[src/rtl/spi_ram_pkg.sv]
// spi_ram_pkg
//   Shared types for the SPI-to-RAM bridge.
//   cmd_e   : 2-bit frame command, sent MSB first at the start of every frame
//   state_e : bridge frame-sequencing states
//   max_int : elaboration-time helper used to size shared registers
package spi_ram_pkg;

  typedef enum logic [1:0] {
    CMD_WR_ADDR = 2'b00,
    CMD_WR_DATA = 2'b01,
    CMD_RD_ADDR = 2'b10,
    CMD_RD_DATA = 2'b11
  } cmd_e;

  typedef enum logic [2:0] {
    IDLE,
    CMD,
    PAYLOAD,
    RD_WAIT,
    RD_SHIFT,
    DONE
  } state_e;

  function automatic int max_int(input int a, input int b);
    return (a > b) ? a : b;
  endfunction

endpackage

[src/rtl/spi_ram_bridge_if.sv]
// spi_ram_bridge_if
//   Serial-side signal bundle of the SPI-to-RAM bridge.
//   SS_n     : slave select, active low (master -> slave)
//   MOSI     : serial data in, MSB first (master -> slave)
//   MISO     : registered serial data out (slave -> master)
//   busy     : frame in progress (slave -> master)
//   addr_err : sticky out-of-range access flag (slave -> master)
interface spi_ram_bridge_if;

  logic SS_n;
  logic MOSI;
  logic MISO;
  logic busy;
  logic addr_err;

  modport master (output SS_n, MOSI, input MISO, busy, addr_err);
  modport slave  (input SS_n, MOSI, output MISO, busy, addr_err);

endinterface

[src/rtl/spi_ram_mem.sv]
// spi_ram_mem
//   Single-port synchronous RAM, DATA_W x DEPTH, with a one-cycle registered
//   read. Addresses at or beyond DEPTH never write and read back as zero, so
//   the caller does not need to mask out-of-range accesses itself.
//   clk  : clock
//   we   : write enable (write has priority over read)
//   re   : read enable, dout updates on the same edge
//   addr : word address
//   din  : write data
//   dout : registered read data
module spi_ram_mem #(
  parameter int DATA_W = 8,
  parameter int ADDR_W = 8,
  parameter int DEPTH  = 256
) (
  input  logic              clk,
  input  logic              we,
  input  logic              re,
  input  logic [ADDR_W-1:0] addr,
  input  logic [DATA_W-1:0] din,
  output logic [DATA_W-1:0] dout
);

  localparam int IDX_W = (DEPTH > 1) ? $clog2(DEPTH) : 1;
  localparam logic [ADDR_W:0] DEPTH_V = (ADDR_W+1)'(DEPTH);

  logic [DATA_W-1:0] mem [DEPTH];
  logic              in_range;
  logic [IDX_W-1:0]  idx;

  assign in_range = {1'b0, addr} < DEPTH_V;
  assign idx      = addr[IDX_W-1:0];

  // Storage is deliberately not reset.
  always_ff @(posedge clk) begin
    if (we && in_range) begin
      mem[idx] <= din;
    end else if (re) begin
      dout <= in_range ? mem[idx] : '0;
    end
  end

endmodule

[src/rtl/spi_ram_bridge.sv]
// spi_ram_bridge
//   SPI-slave front end onto an on-chip RAM. Each SS_n-low frame starts with
//   a 2-bit command, then either an address/data payload (shifted in MSB
//   first) or, for reads, a wait cycle followed by DATA_W bits shifted out.
//   clk      : clock, all logic on the rising edge
//   rst      : synchronous active-high reset
//   bus      : serial interface (SS_n, MOSI in; MISO, busy, addr_err out)
module spi_ram_bridge
  import spi_ram_pkg::*;
#(
  parameter int DATA_W   = 8,
  parameter int ADDR_W   = 8,
  parameter int DEPTH    = 256,
  parameter int AUTO_INC = 1
) (
  input  logic              clk,
  input  logic              rst,
  spi_ram_bridge_if.slave   bus
);

  localparam int SH_W  = max_int(DATA_W, ADDR_W);
  localparam int CNT_W = $clog2(SH_W + 1);
  localparam logic [ADDR_W:0]   DEPTH_V   = (ADDR_W+1)'(DEPTH);
  localparam logic [ADDR_W-1:0] LAST_A    = ADDR_W'(DEPTH - 1);
  localparam logic [CNT_W-1:0]  ADDR_LAST = CNT_W'(ADDR_W - 1);
  localparam logic [CNT_W-1:0]  DATA_LAST = CNT_W'(DATA_W - 1);
  localparam logic [CNT_W-1:0]  DATA_CNT  = CNT_W'(DATA_W);

  state_e            state, state_nx;
  logic [1:0]        cmd_r;
  logic [1:0]        cmd_now;
  logic [CNT_W-1:0]  cnt;
  logic [SH_W-1:0]   sh_in;
  logic [SH_W-1:0]   word_in;
  logic [DATA_W-1:0] sh_out;
  logic [ADDR_W-1:0] wr_addr, rd_addr;
  logic [ADDR_W-1:0] wr_inc, rd_inc;
  logic              miso_r, err_r;
  logic              final_bit;
  logic              wr_ok, rd_ok, val_ok;
  logic              mem_we, mem_re;
  logic [ADDR_W-1:0] mem_addr;
  logic [DATA_W-1:0] mem_dout;

  // The command is only complete on the second edge, so the CMD state looks
  // at the stored first bit together with the live MOSI bit.
  assign cmd_now = {cmd_r[0], bus.MOSI};
  assign word_in = {sh_in[SH_W-2:0], bus.MOSI};

  assign wr_ok  = {1'b0, wr_addr} < DEPTH_V;
  assign rd_ok  = {1'b0, rd_addr} < DEPTH_V;
  assign val_ok = {1'b0, word_in[ADDR_W-1:0]} < DEPTH_V;

  assign wr_inc = (wr_addr == LAST_A) ? '0 : wr_addr + ADDR_W'(1);
  assign rd_inc = (rd_addr == LAST_A) ? '0 : rd_addr + ADDR_W'(1);

  // Last payload bit is being sampled on this edge and the frame is intact.
  always_comb begin
    final_bit = 1'b0;
    if (state == PAYLOAD && !bus.SS_n) begin
      if (cmd_r == CMD_WR_DATA) final_bit = (cnt == DATA_LAST);
      else                      final_bit = (cnt == ADDR_LAST);
    end
  end

  assign mem_we   = final_bit && (cmd_r == CMD_WR_DATA) && wr_ok;
  assign mem_re   = (state == RD_WAIT) && !bus.SS_n;
  assign mem_addr = mem_we ? wr_addr : rd_addr;

  spi_ram_mem #(
    .DATA_W (DATA_W),
    .ADDR_W (ADDR_W),
    .DEPTH  (DEPTH)
  ) u_mem (
    .clk  (clk),
    .we   (mem_we),
    .re   (mem_re),
    .addr (mem_addr),
    .din  (word_in[DATA_W-1:0]),
    .dout (mem_dout)
  );

  always_ff @(posedge clk) begin
    if (rst) state <= IDLE;
    else     state <= state_nx;
  end

  // SS_n high in any active state ends the frame; a completed frame parks
  // in DONE until the master releases SS_n.
  always_comb begin
    state_nx = state;
    case (state)
      IDLE:     if (!bus.SS_n) state_nx = CMD;
      CMD: begin
        if (bus.SS_n)                    state_nx = IDLE;
        else if (cmd_now == CMD_RD_DATA) state_nx = RD_WAIT;
        else                             state_nx = PAYLOAD;
      end
      PAYLOAD: begin
        if (bus.SS_n)      state_nx = IDLE;
        else if (final_bit) state_nx = DONE;
      end
      RD_WAIT:  state_nx = bus.SS_n ? IDLE : RD_SHIFT;
      RD_SHIFT: begin
        if (bus.SS_n)             state_nx = IDLE;
        else if (cnt == DATA_CNT) state_nx = DONE;
      end
      DONE:     if (bus.SS_n) state_nx = IDLE;
      default:  state_nx = IDLE;
    endcase
  end

  always_ff @(posedge clk) begin
    if (rst) begin
      cmd_r   <= '0;
      cnt     <= '0;
      sh_in   <= '0;
      sh_out  <= '0;
      wr_addr <= '0;
      rd_addr <= '0;
      miso_r  <= 1'b0;
      err_r   <= 1'b0;
    end else begin
      case (state)
        IDLE: begin
          cmd_r <= {1'b0, bus.MOSI};
          cnt   <= '0;
          sh_in <= '0;
        end
        CMD: begin
          cmd_r <= cmd_now;
          cnt   <= '0;
          sh_in <= '0;
        end
        PAYLOAD: begin
          if (!bus.SS_n) begin
            sh_in <= word_in;
            cnt   <= cnt + CNT_W'(1);
          end
          if (final_bit) begin
            case (cmd_r)
              CMD_WR_ADDR: begin
                wr_addr <= word_in[ADDR_W-1:0];
                if (!val_ok) err_r <= 1'b1;
              end
              CMD_RD_ADDR: begin
                rd_addr <= word_in[ADDR_W-1:0];
                if (!val_ok) err_r <= 1'b1;
              end
              CMD_WR_DATA: begin
                if (!wr_ok)              err_r   <= 1'b1;
                else if (AUTO_INC != 0)  wr_addr <= wr_inc;
              end
              default: ;
            endcase
          end
        end
        RD_WAIT: begin
          // The RAM read of rd_addr is launched on this edge.
          if (!bus.SS_n) begin
            cnt <= '0;
            if (!rd_ok)             err_r   <= 1'b1;
            else if (AUTO_INC != 0) rd_addr <= rd_inc;
          end
        end
        RD_SHIFT: begin
          if (!bus.SS_n) begin
            if (cnt == '0) begin
              miso_r <= mem_dout[DATA_W-1];
              sh_out <= mem_dout << 1;
            end else if (cnt == DATA_CNT) begin
              miso_r <= 1'b0;
            end else begin
              miso_r <= sh_out[DATA_W-1];
              sh_out <= sh_out << 1;
            end
            if (cnt != DATA_CNT) cnt <= cnt + CNT_W'(1);
          end
        end
        default: ;
      endcase
      if (state != IDLE && bus.SS_n) miso_r <= 1'b0;
    end
  end

  assign bus.MISO     = miso_r;
  assign bus.busy     = (state != IDLE);
  assign bus.addr_err = err_r;

endmodule

[src/flat_wrapper.sv]
// flat-port wrapper written by rule: the top's interface ports become plain ports
module spi_ram_bridge_flat import spi_ram_pkg::*;
#(
  parameter int DATA_W   = 8,
  parameter int ADDR_W   = 8,
  parameter int DEPTH    = 256,
  parameter int AUTO_INC = 1
)
  (clk, rst, bus_SS_n, bus_MOSI, bus_MISO, bus_busy, bus_addr_err);
  spi_ram_bridge_if bus_i ();
  input  logic clk;
  input  logic rst;
  input wire logic [$bits(bus_i.SS_n)-1:0] bus_SS_n;
  input wire logic [$bits(bus_i.MOSI)-1:0] bus_MOSI;
  output wire logic [$bits(bus_i.MISO)-1:0] bus_MISO;
  output wire logic [$bits(bus_i.busy)-1:0] bus_busy;
  output wire logic [$bits(bus_i.addr_err)-1:0] bus_addr_err;
  assign bus_i.SS_n = bus_SS_n;
  assign bus_i.MOSI = bus_MOSI;
  assign bus_MISO = bus_i.MISO;
  assign bus_busy = bus_i.busy;
  assign bus_addr_err = bus_i.addr_err;
  spi_ram_bridge #(.DATA_W(DATA_W), .ADDR_W(ADDR_W), .DEPTH(DEPTH), .AUTO_INC(AUTO_INC)) u_core (.clk(clk), .rst(rst), .bus(bus_i));
endmodule
[config.mk]
export PLATFORM = asap7
export DESIGN_NAME = spi_ram_bridge_flat
export DESIGN_NICKNAME = d
export VERILOG_FILES = /design/src/rtl/spi_ram_pkg.sv /design/src/rtl/spi_ram_bridge_if.sv /design/src/rtl/spi_ram_mem.sv /design/src/rtl/spi_ram_bridge.sv /design/src/flat_wrapper.sv
export SDC_FILE = /design/constraint.sdc
export NUM_CORES = 2
export LEC_CHECK = 0
export BUFFER_PORTS_ARGS = -buffer_cell BUFx2_ASAP7_75t_R
export CAP_MARGIN = 10
export CORE_ASPECT_RATIO = 1.5
export CORE_MARGIN = 1
export CORE_UTILIZATION = 50
export CORNER = TC
export CTS_BUF_LIST = BUFx16f_ASAP7_75t_R
export CTS_CLUSTER_SIZE = 16
export DETAILED_ROUTE_END_ITERATION = 8
export PLACE_DENSITY = 0.74
export SLEW_MARGIN = 20
export SYNTH_ARGS = -nofsm -noshare
export SYNTH_HDL_FRONTEND = slang
export SYNTH_SLANG_ARGS = --single-unit
[constraint.sdc]
# times in ps, capacitances in fF
create_clock -name clk -period 785 [get_ports clk]
set_clock_uncertainty 5 [all_clocks]
set_input_delay 78.5 -clock clk [delete_from_list [all_inputs] [get_ports clk]]
set_output_delay 78.5 -clock clk [all_outputs]
set_load 3 [all_outputs]
* Word-level counts from Yosys, hierarchy flattened
Memories as Yosys holds them, arrays and structs flattened. A register that Yosys moved wholly into a read port is not among the register bits.
Cells that the tools add are included.
** Storage, ports and cells
- Bits in registers :: 41
- Memory bits (writable) :: 2048
- Bits of input ports :: 4
- Output and inout bits :: 3
- Logic and storage cells :: 95
- Memories kept :: 1
** Cells by class
- Add/sub/neg operators :: 3
- Eq/ne operators :: 24
- Muxes and demuxes :: 33
- Bitwise gates (word level) :: 2
- Reduce and logical (&&, ||, !) cells :: 24
** Memory list
- u_core.u_mem.mem :: words 256, width 8, rd ports 1, clocked after memory_dff 1, wr ports 1, line spi_ram_mem.sv:27 : logic [DATA_W-1:0] mem [DEPTH];
** Operators by type and width (number)
- 8-bit 2-to-1 mux :: 8
- 8-bit one-hot mux with 2 select lines :: 2
- 3-bit 2-to-1 mux :: 8
- 3-bit one-hot mux with 6 select lines :: 1
- 8-bit by 1-bit adder with 8-bit output, second input constant :: 2
- 8-bit == test, second input constant :: 2
- 4-bit 2-to-1 mux :: 4
- 4-bit one-hot mux with 4 select lines :: 1
- 2-bit != test, second input constant :: 7
- 7-bit one-hot mux with 2 select lines :: 1
- 4-bit AND reduction :: 2
- 2-bit nonzero test :: 4
- 7-bit 2-to-1 mux :: 1
- 3-bit by 2-bit == test with 1-bit output, second input constant :: 2
- 3-bit == test, second input constant :: 2
- 1-bit 2-to-1 mux :: 6
- 3-bit by 2-bit != test with 1-bit output, second input constant :: 2
- 2-bit AND reduction :: 3
- 3-bit AND reduction :: 2
- 5-bit AND reduction :: 1
- 4-bit by 1-bit adder with 4-bit output, second input constant :: 1
- 2-bit == test, second input constant :: 2
- 4-bit by 3-bit == test with 1-bit output, second input constant :: 1
- 4-bit == test, second input constant :: 1
- other kinds (14) :: 20

* Longest topological paths before layout
- Depth in word-level cells :: 6
- Gate-level depth with buffers :: 16
- Mapped depth without buffers :: 10

* Hierarchy
Synthesis repeated with hierarchy kept, for this count alone.
** Second synthesis, totals
- Cells, all modules :: 11530
- Area, all modules :: 1427.907 um2
** Modules (own cells, without submodules)
- spi_ram_mem :: instances 1, cells each 11222, area each 1390.699 um2, sequential area each 599.530 um2
- spi_ram_bridge :: instances 1, cells each 308, area each 37.208 um2, sequential area each 11.664 um2

* Least setup slack after synthesis
No wires, ideal clock.
- Path kind :: input to register
- Start point :: input port bus_SS_n
- End point :: memory u_core.u_mem.mem[161][2]
- Setup time :: 18.7 ps
- Data arrival time :: 491.3 ps
- Required time :: 761.3 ps
- Setup slack :: 270.0 ps
- Stages on the path :: 14
- Path buffers :: 5
- Cells stage by stage :: BUFx3 -> NOR2x2 -> NAND2x1 -> OR3x1 -> BUFx2 -> OR3x1 -> NAND2x1 -> BUFx3 -> AND2x2 -> BUFx2 -> NAND2x1 -> BUFx2 -> NAND2x1 -> OA21x2
** On the way
- Word-level cells in the longest chain between the ends :: 6
- Elaborated cells on any way between the ends :: 7
- Those cells by class :: mux (4); reduce/logical (3)
** Ends and longest elaborated chain
- start: declaration :: line flat_wrapper.sv:13 : input wire logic [$bits(bus_i.SS_n)-1:0] bus_SS_n;
- 1-bit zero test * :: line spi_ram_bridge.sv:60 : if (state == PAYLOAD && !bus.SS_n) begin
- 1-bit logical AND * :: line spi_ram_bridge.sv:60
- 1-bit 2-to-1 mux * :: line spi_ram_bridge.sv:60
- 1-bit logical AND * :: line spi_ram_bridge.sv:66 : assign mem_we = final_bit && (cmd_r == CMD_WR_DATA) && wr_ok;
- 1-bit 2-to-1 mux :: line spi_ram_mem.sv:36 : if (we && in_range) begin
- 1-bit 2-to-1 mux (not written as such) :: line spi_ram_mem.sv:37 : mem[idx] <= din;
- end: declaration :: line spi_ram_mem.sv:27
Every way passes the cells marked *; elsewhere a longest branch is shown, timed or not.

* Worst setup path in the final report
- Start point :: register u_core.cmd_r[0]
- End point :: register u_core.u_mem.dout[7], read port of u_core.u_mem.mem
** On the way
- Word-level cells in the longest chain between the ends :: 4
- Elaborated cells on any way between the ends :: 5
- Those cells by class :: eq/ne (1); mux (1); bitwise (1); reduce/logical (2)
** Ends and longest elaborated chain
- start: declaration :: line spi_ram_bridge.sv:30 : logic [1:0] cmd_r;
- start signal: assignment :: line spi_ram_bridge.sv:126 : cmd_r <= {1'b0, bus.MOSI};
- start signal: assignment :: line spi_ram_bridge.sv:131 : cmd_r <= cmd_now;
- 2-bit by 1-bit == test with 1-bit output * :: line spi_ram_bridge.sv:61, spi_ram_bridge.sv:66
- 1-bit logical AND * :: line spi_ram_bridge.sv:66
- 1-bit NOT (no line)
- 2-bit AND reduction (no line)
- end: declaration :: line spi_ram_mem.sv:21 : output logic [DATA_W-1:0] dout
Marks and branches as above.
A chain may end at the register's enable or synchronous reset.

==> flow_results.org <==
** Outcome
- Run status :: complete, no violations

** Clocking
- Clock latency on the worst-skew pair :: about 120 ps
- CTS buffer count :: 156
- Post-CTS setup buffer count :: 0
- Clock slew seen by the registers of the worst setup and hold paths :: 17 ps
- TritonCTS clock tree :: done
- Number of levels in the clock H-tree :: 4
- Clock tree synthesis found a total of approximately 2,100 sinks.
- Counting along the longest clock path gives a buffer depth of 4.
- Clk root buf :: BUFx16f

** Timing
- The final count of pins violating max slew came to 0.
- After layout, the worst path uses 97.7% of the clock period.
- Total Neg Setup Slack :: 0 ps
- Setup repair after global routing left no endpoint under its margin.
- Setup violations remaining at the end of the flow were counted as 0.
- At the pin with the least slew margin, the transition time is approximately 290 ps.
- Final Critical Period :: 767 ps
- Derived from the worst setup path, the maximum achievable clock frequency is between 1000 and 1500 MHz.
- Max-slew headroom :: about a tenth
- The number of failing hold endpoints at the final stage was 0.

** Setup path
- The slowest stage of the critical path is the OR3x1 cell.
- The startpoint identified for the worst register-to-register timing path is u_core.cmd_r[0].
- Required @ worst endpoint :: approximately 900 ps
- FF-to-FF End :: u_core.u_mem.dout[7]
- Delay of the slowest critical-path stage :: roughly 81 ps
- The setup path with the least slack is of type reg -> reg.
- Worst reg-to-reg setup slack :: between 15 and 20 ps
- The number of cells on the worst reg-to-reg path is 12.
- Critical-path maximum fanout :: 57
- Nature of the critical path endpoint :: flop
- STA puts the critical path data arrival time at about 860 ps.
- STA classifies the critical path startpoint as a flop.
- Cell repeated most along the worst path :: BUFx6f
- CP Cell Sequence :: INVx1, NAND2x1, OR3x1, AO21x2, BUFx6f, BUFx6f, OA211x2, OR4x1, AO222x2, OAI21x1, AND5x1, AOI22x1

** Finish
- From synthesis to final layout, the design area changed by 0.943%.
- Commonest non-fill, non-tap cell in the layout :: DFFHQNx1
- The filler cells instantiated in the layout total between 10,000 and 15,000.
- In the final layout, the share of cells above drive strength 1 is a little over a quarter.
- In the layout the commonest cells are 2,089 x DFFHQNx1, 1,307 x NAND2x1, 1,240 x OA21x2.
- The number of antenna diodes in the final layout is 0.
- Once layout is complete, the cells apart from fillers number ~11,000.
- Net count, final :: around 10,000

** Routing
- Across all layers, the routed design uses 110,000 vias.
- After detailed routing, the average wire length per cell comes to approximately 4 um.
- Routed via count divided by cell count :: around 10
- After detailed routing, the total wire length is approximately 44 mm.
- In this run, the number of DRC markers left after iteration 0 of detailed routing was about 3,300.
- The first TritonRoute pass finished after 5 iterations.
- Number of remaining DRC errors :: 0
- The detail route stage leaves a number of antenna-violating nets equal to 0.

** Pwr
- The analysis attributes to cell leakage a power of roughly 1700 nW.
- Summed over all nets, the switching power comes to about 0.0013 W.
- Internal Power :: about 0.0046 W
- Peak ir drop on the vdd network :: just under 0.002 V
- Power spread over the standard cell area amounts to 3890 nW/um^2.
- Registers are responsible for roughly 54% of the overall power.
- The clock network burns roughly 44% of the power.
- Sw Ratio :: about a fifth
- Combinational cells account for under 10% of the total power.

** Worst hold path
- End point of the worst hold path :: u_core.u_mem.mem[173][0]
- The startpoint identified for the worst hold timing path is bus_MOSI.
- Along the worst hold path, the cell count comes to 3.
- Class of the most critical hold timing path :: in -> reg

** Place
- HPWL after detailed placement :: roughly 28 mm
- At the end of routability-driven placement, the weighted congestion stood at approximately 0.64.
- Input and output buffers added on the ports amount to 5.
- Once placement completed, the tool counted placed cells totaling about 11,000.

** Synthesis
- Post-synthesis net count :: roughly 11,000
- Flop and latch count out of synthesis :: 2,096
- Proportion of synthesized flip-flops having asynchronous set or reset :: 0%
- For this run, the leading register cell type out of synthesis is DFFHQNx1.
- Counting every instance in the synthesized netlist gives roughly 11,000.
- For this run, the number of Yosys warnings is 1.
- The netlist uses 42 different library cells.
- After synthesis, flip-flops and latches occupy roughly two fifths of the total area.
- Summing every instance area after synthesis gives 1500 sq um.
- In this run the mean area of a mapped cell was 0.134 sq um.

** Global routing
- Entering global routing, the biggest net connects around 110 pins.
- The first global-routing pass estimated about 62 mm of wire.
- Global routing used about 16% of the available tracks across all layers.
- The via count of the first global-routing pass was between 90,000 and 100k.
- Overflow left after global routing :: 0

** Floorplan
- The initial utilization of the core area, before any placement, comes to about half.
- Horiz. Die Dim :: roughly 47 um
- Total Die Area :: between 3000 and 4000 sq um
- During I/O placement, the number of pins put on the boundary was 7.
- Floorplan row count :: ~250
- The core region is 2990 sq um.
- Die Ht :: between 60 and 70 um

** Flow run
- Max-cap violations in this run came to 0.
area by class of cell:
class                   instances  area [sq um]  share of cell area (%)
flip-flops and latches       2096           611                    40.4
clock buffers                 160          51.3                    3.39
clock inverters                11          1.02                  0.0674
repair buffers                317          37.8                    2.50
tie cells                       1        0.0437                 0.00289
inverters                     147          6.60                   0.436
well taps                     621          18.1                    1.20
multi-input cells            7680           787                    52.0
synthesized netlist by cell type, types with 15 or more instances:
cell type,count,share of area [%]
AO22x1,24,0.21
OAI22x1,30,0.29
INVx1,147,0.43
NOR2x1,92,0.54
AND4x1,33,0.22
AND2x2,594,3.5
OR3x1,177,1.0
OAI21x1,261,2.0
BUFx2,1207,5.9
OR4x1,61,0.42
DFFHQNx1,2096,41
BUFx3,56,0.33
AND3x1,1116,6.5
OA211x2,241,1.9
AO32x1,200,1.6
OR2x2,78,0.46
NAND2x1,1307,7.6
OA33x2,15,0.15
OA31x2,35,0.51
AO221x1,332,3.2
AO21x1,583,3.4
OA22x2,19,0.18
AOI22x1,25,0.24
AO33x2,19,0.18
OA21x2,1240,8.4
AOI21x1,1028,8.0
AOI211x1,111,1.3
sequential cells by signal, indices dropped and copies added (netlist names):
register	count
u_core.u_mem.mem	2048
u_core.rd_addr	8
u_core.u_mem.dout	8
u_core.wr_addr	8
u_core.sh_in	7
u_core.sh_out	7
u_core.cnt	4
u_core.state	3
u_core.cmd_r	2
u_core.bus.MISO	1
per-layer routing:
metal  routed length [um]  global-route usage (%)  vias to the layer above
M1                      -                       -                    38000
M2                  12800                    32.1                    61200
M3                  22400                    33.8                     9681
M4                   6140                    4.31                     1175
M5                   2690                    6.00                       33
M6                     33                  0.0424                        9
M7                     46                   0.144                        -
power groups by stage:
stage / combinational, W / clock [W] / sequential [W]
floorplan: 0.000107 / 0 / 0.00327
global placement: 0.000124 / 0 / 0.00327
detailed placement: 0.000125 / 0 / 0.00327
CTS: 0.000126 / 0.00256 / 0.00319
global route: 0.000131 / 0.00265 / 0.00318
finish: 0.000129 / 0.00257 / 0.00318
timing repair:
action,in CTS,in global routing
hold endpoints to repair,36,0
hold buffers,3,0
gates resized for setup,0,0
endpoints found under the setup margin,0,0
cells by family after synthesis:
| logic type | share of synthesized area [%] |
|---|---|
| AO/OA/AOI/OAI | 32.0 |
| buffers and inverters | 6.73 |
| flip-flops | 40.8 |
| other | 0.00292 |
| AND/OR/NAND/NOR | 20.5 |
worst max-delay path by stage:
stage / from / end / slack (ps) / depth (start not counted)
floorplan: bus_SS_n / u_core.u_mem.mem[161][2] / 270 / 14
global placement: bus_SS_n / u_core.u_mem.dout[1] / 95 / 13
detailed placement: bus_SS_n / u_core.u_mem.dout[1] / 92 / 13
CTS: u_core.cmd_r[0] / u_core.u_mem.dout[7] / 79 / 12
global route: u_core.cmd_r[0] / u_core.u_mem.dout[7] / 34 / 12
finish: u_core.cmd_r[0] / u_core.u_mem.dout[7] / 18 / 12
worst max-delay path: cells and delay by family, from the launching register on:
family	cells	cell delay [ps]
AND/OR/NAND/NOR	4	239
AO/OA/AOI/OAI	5	229
buffers and inverters	3	134
flip-flops	1	70
metrics by stage:
step / setup WS (ps) / total power, W / util (%) / cell area, sq um / hold slack [ps]
2_1_floorplan: 270 / 0.00337 / - / 1500 / 45.6
3_3_place_gp: 95.1 / 0.00339 / 48.8 / 1460 / 46.7
3_5_place_dp: 91.7 / 0.00339 / 48.8 / 1460 / 47.3
4_1_cts: 79.1 / 0.00587 / 50.5 / 1510 / 0.387
5_1_grt: 34.2 / 0.00596 / 50.6 / 1510 / 18.1
6_report: 17.8 / 0.00588 / 50.6 / 1510 / 25.6
Power figures use the tool's default switching activity.
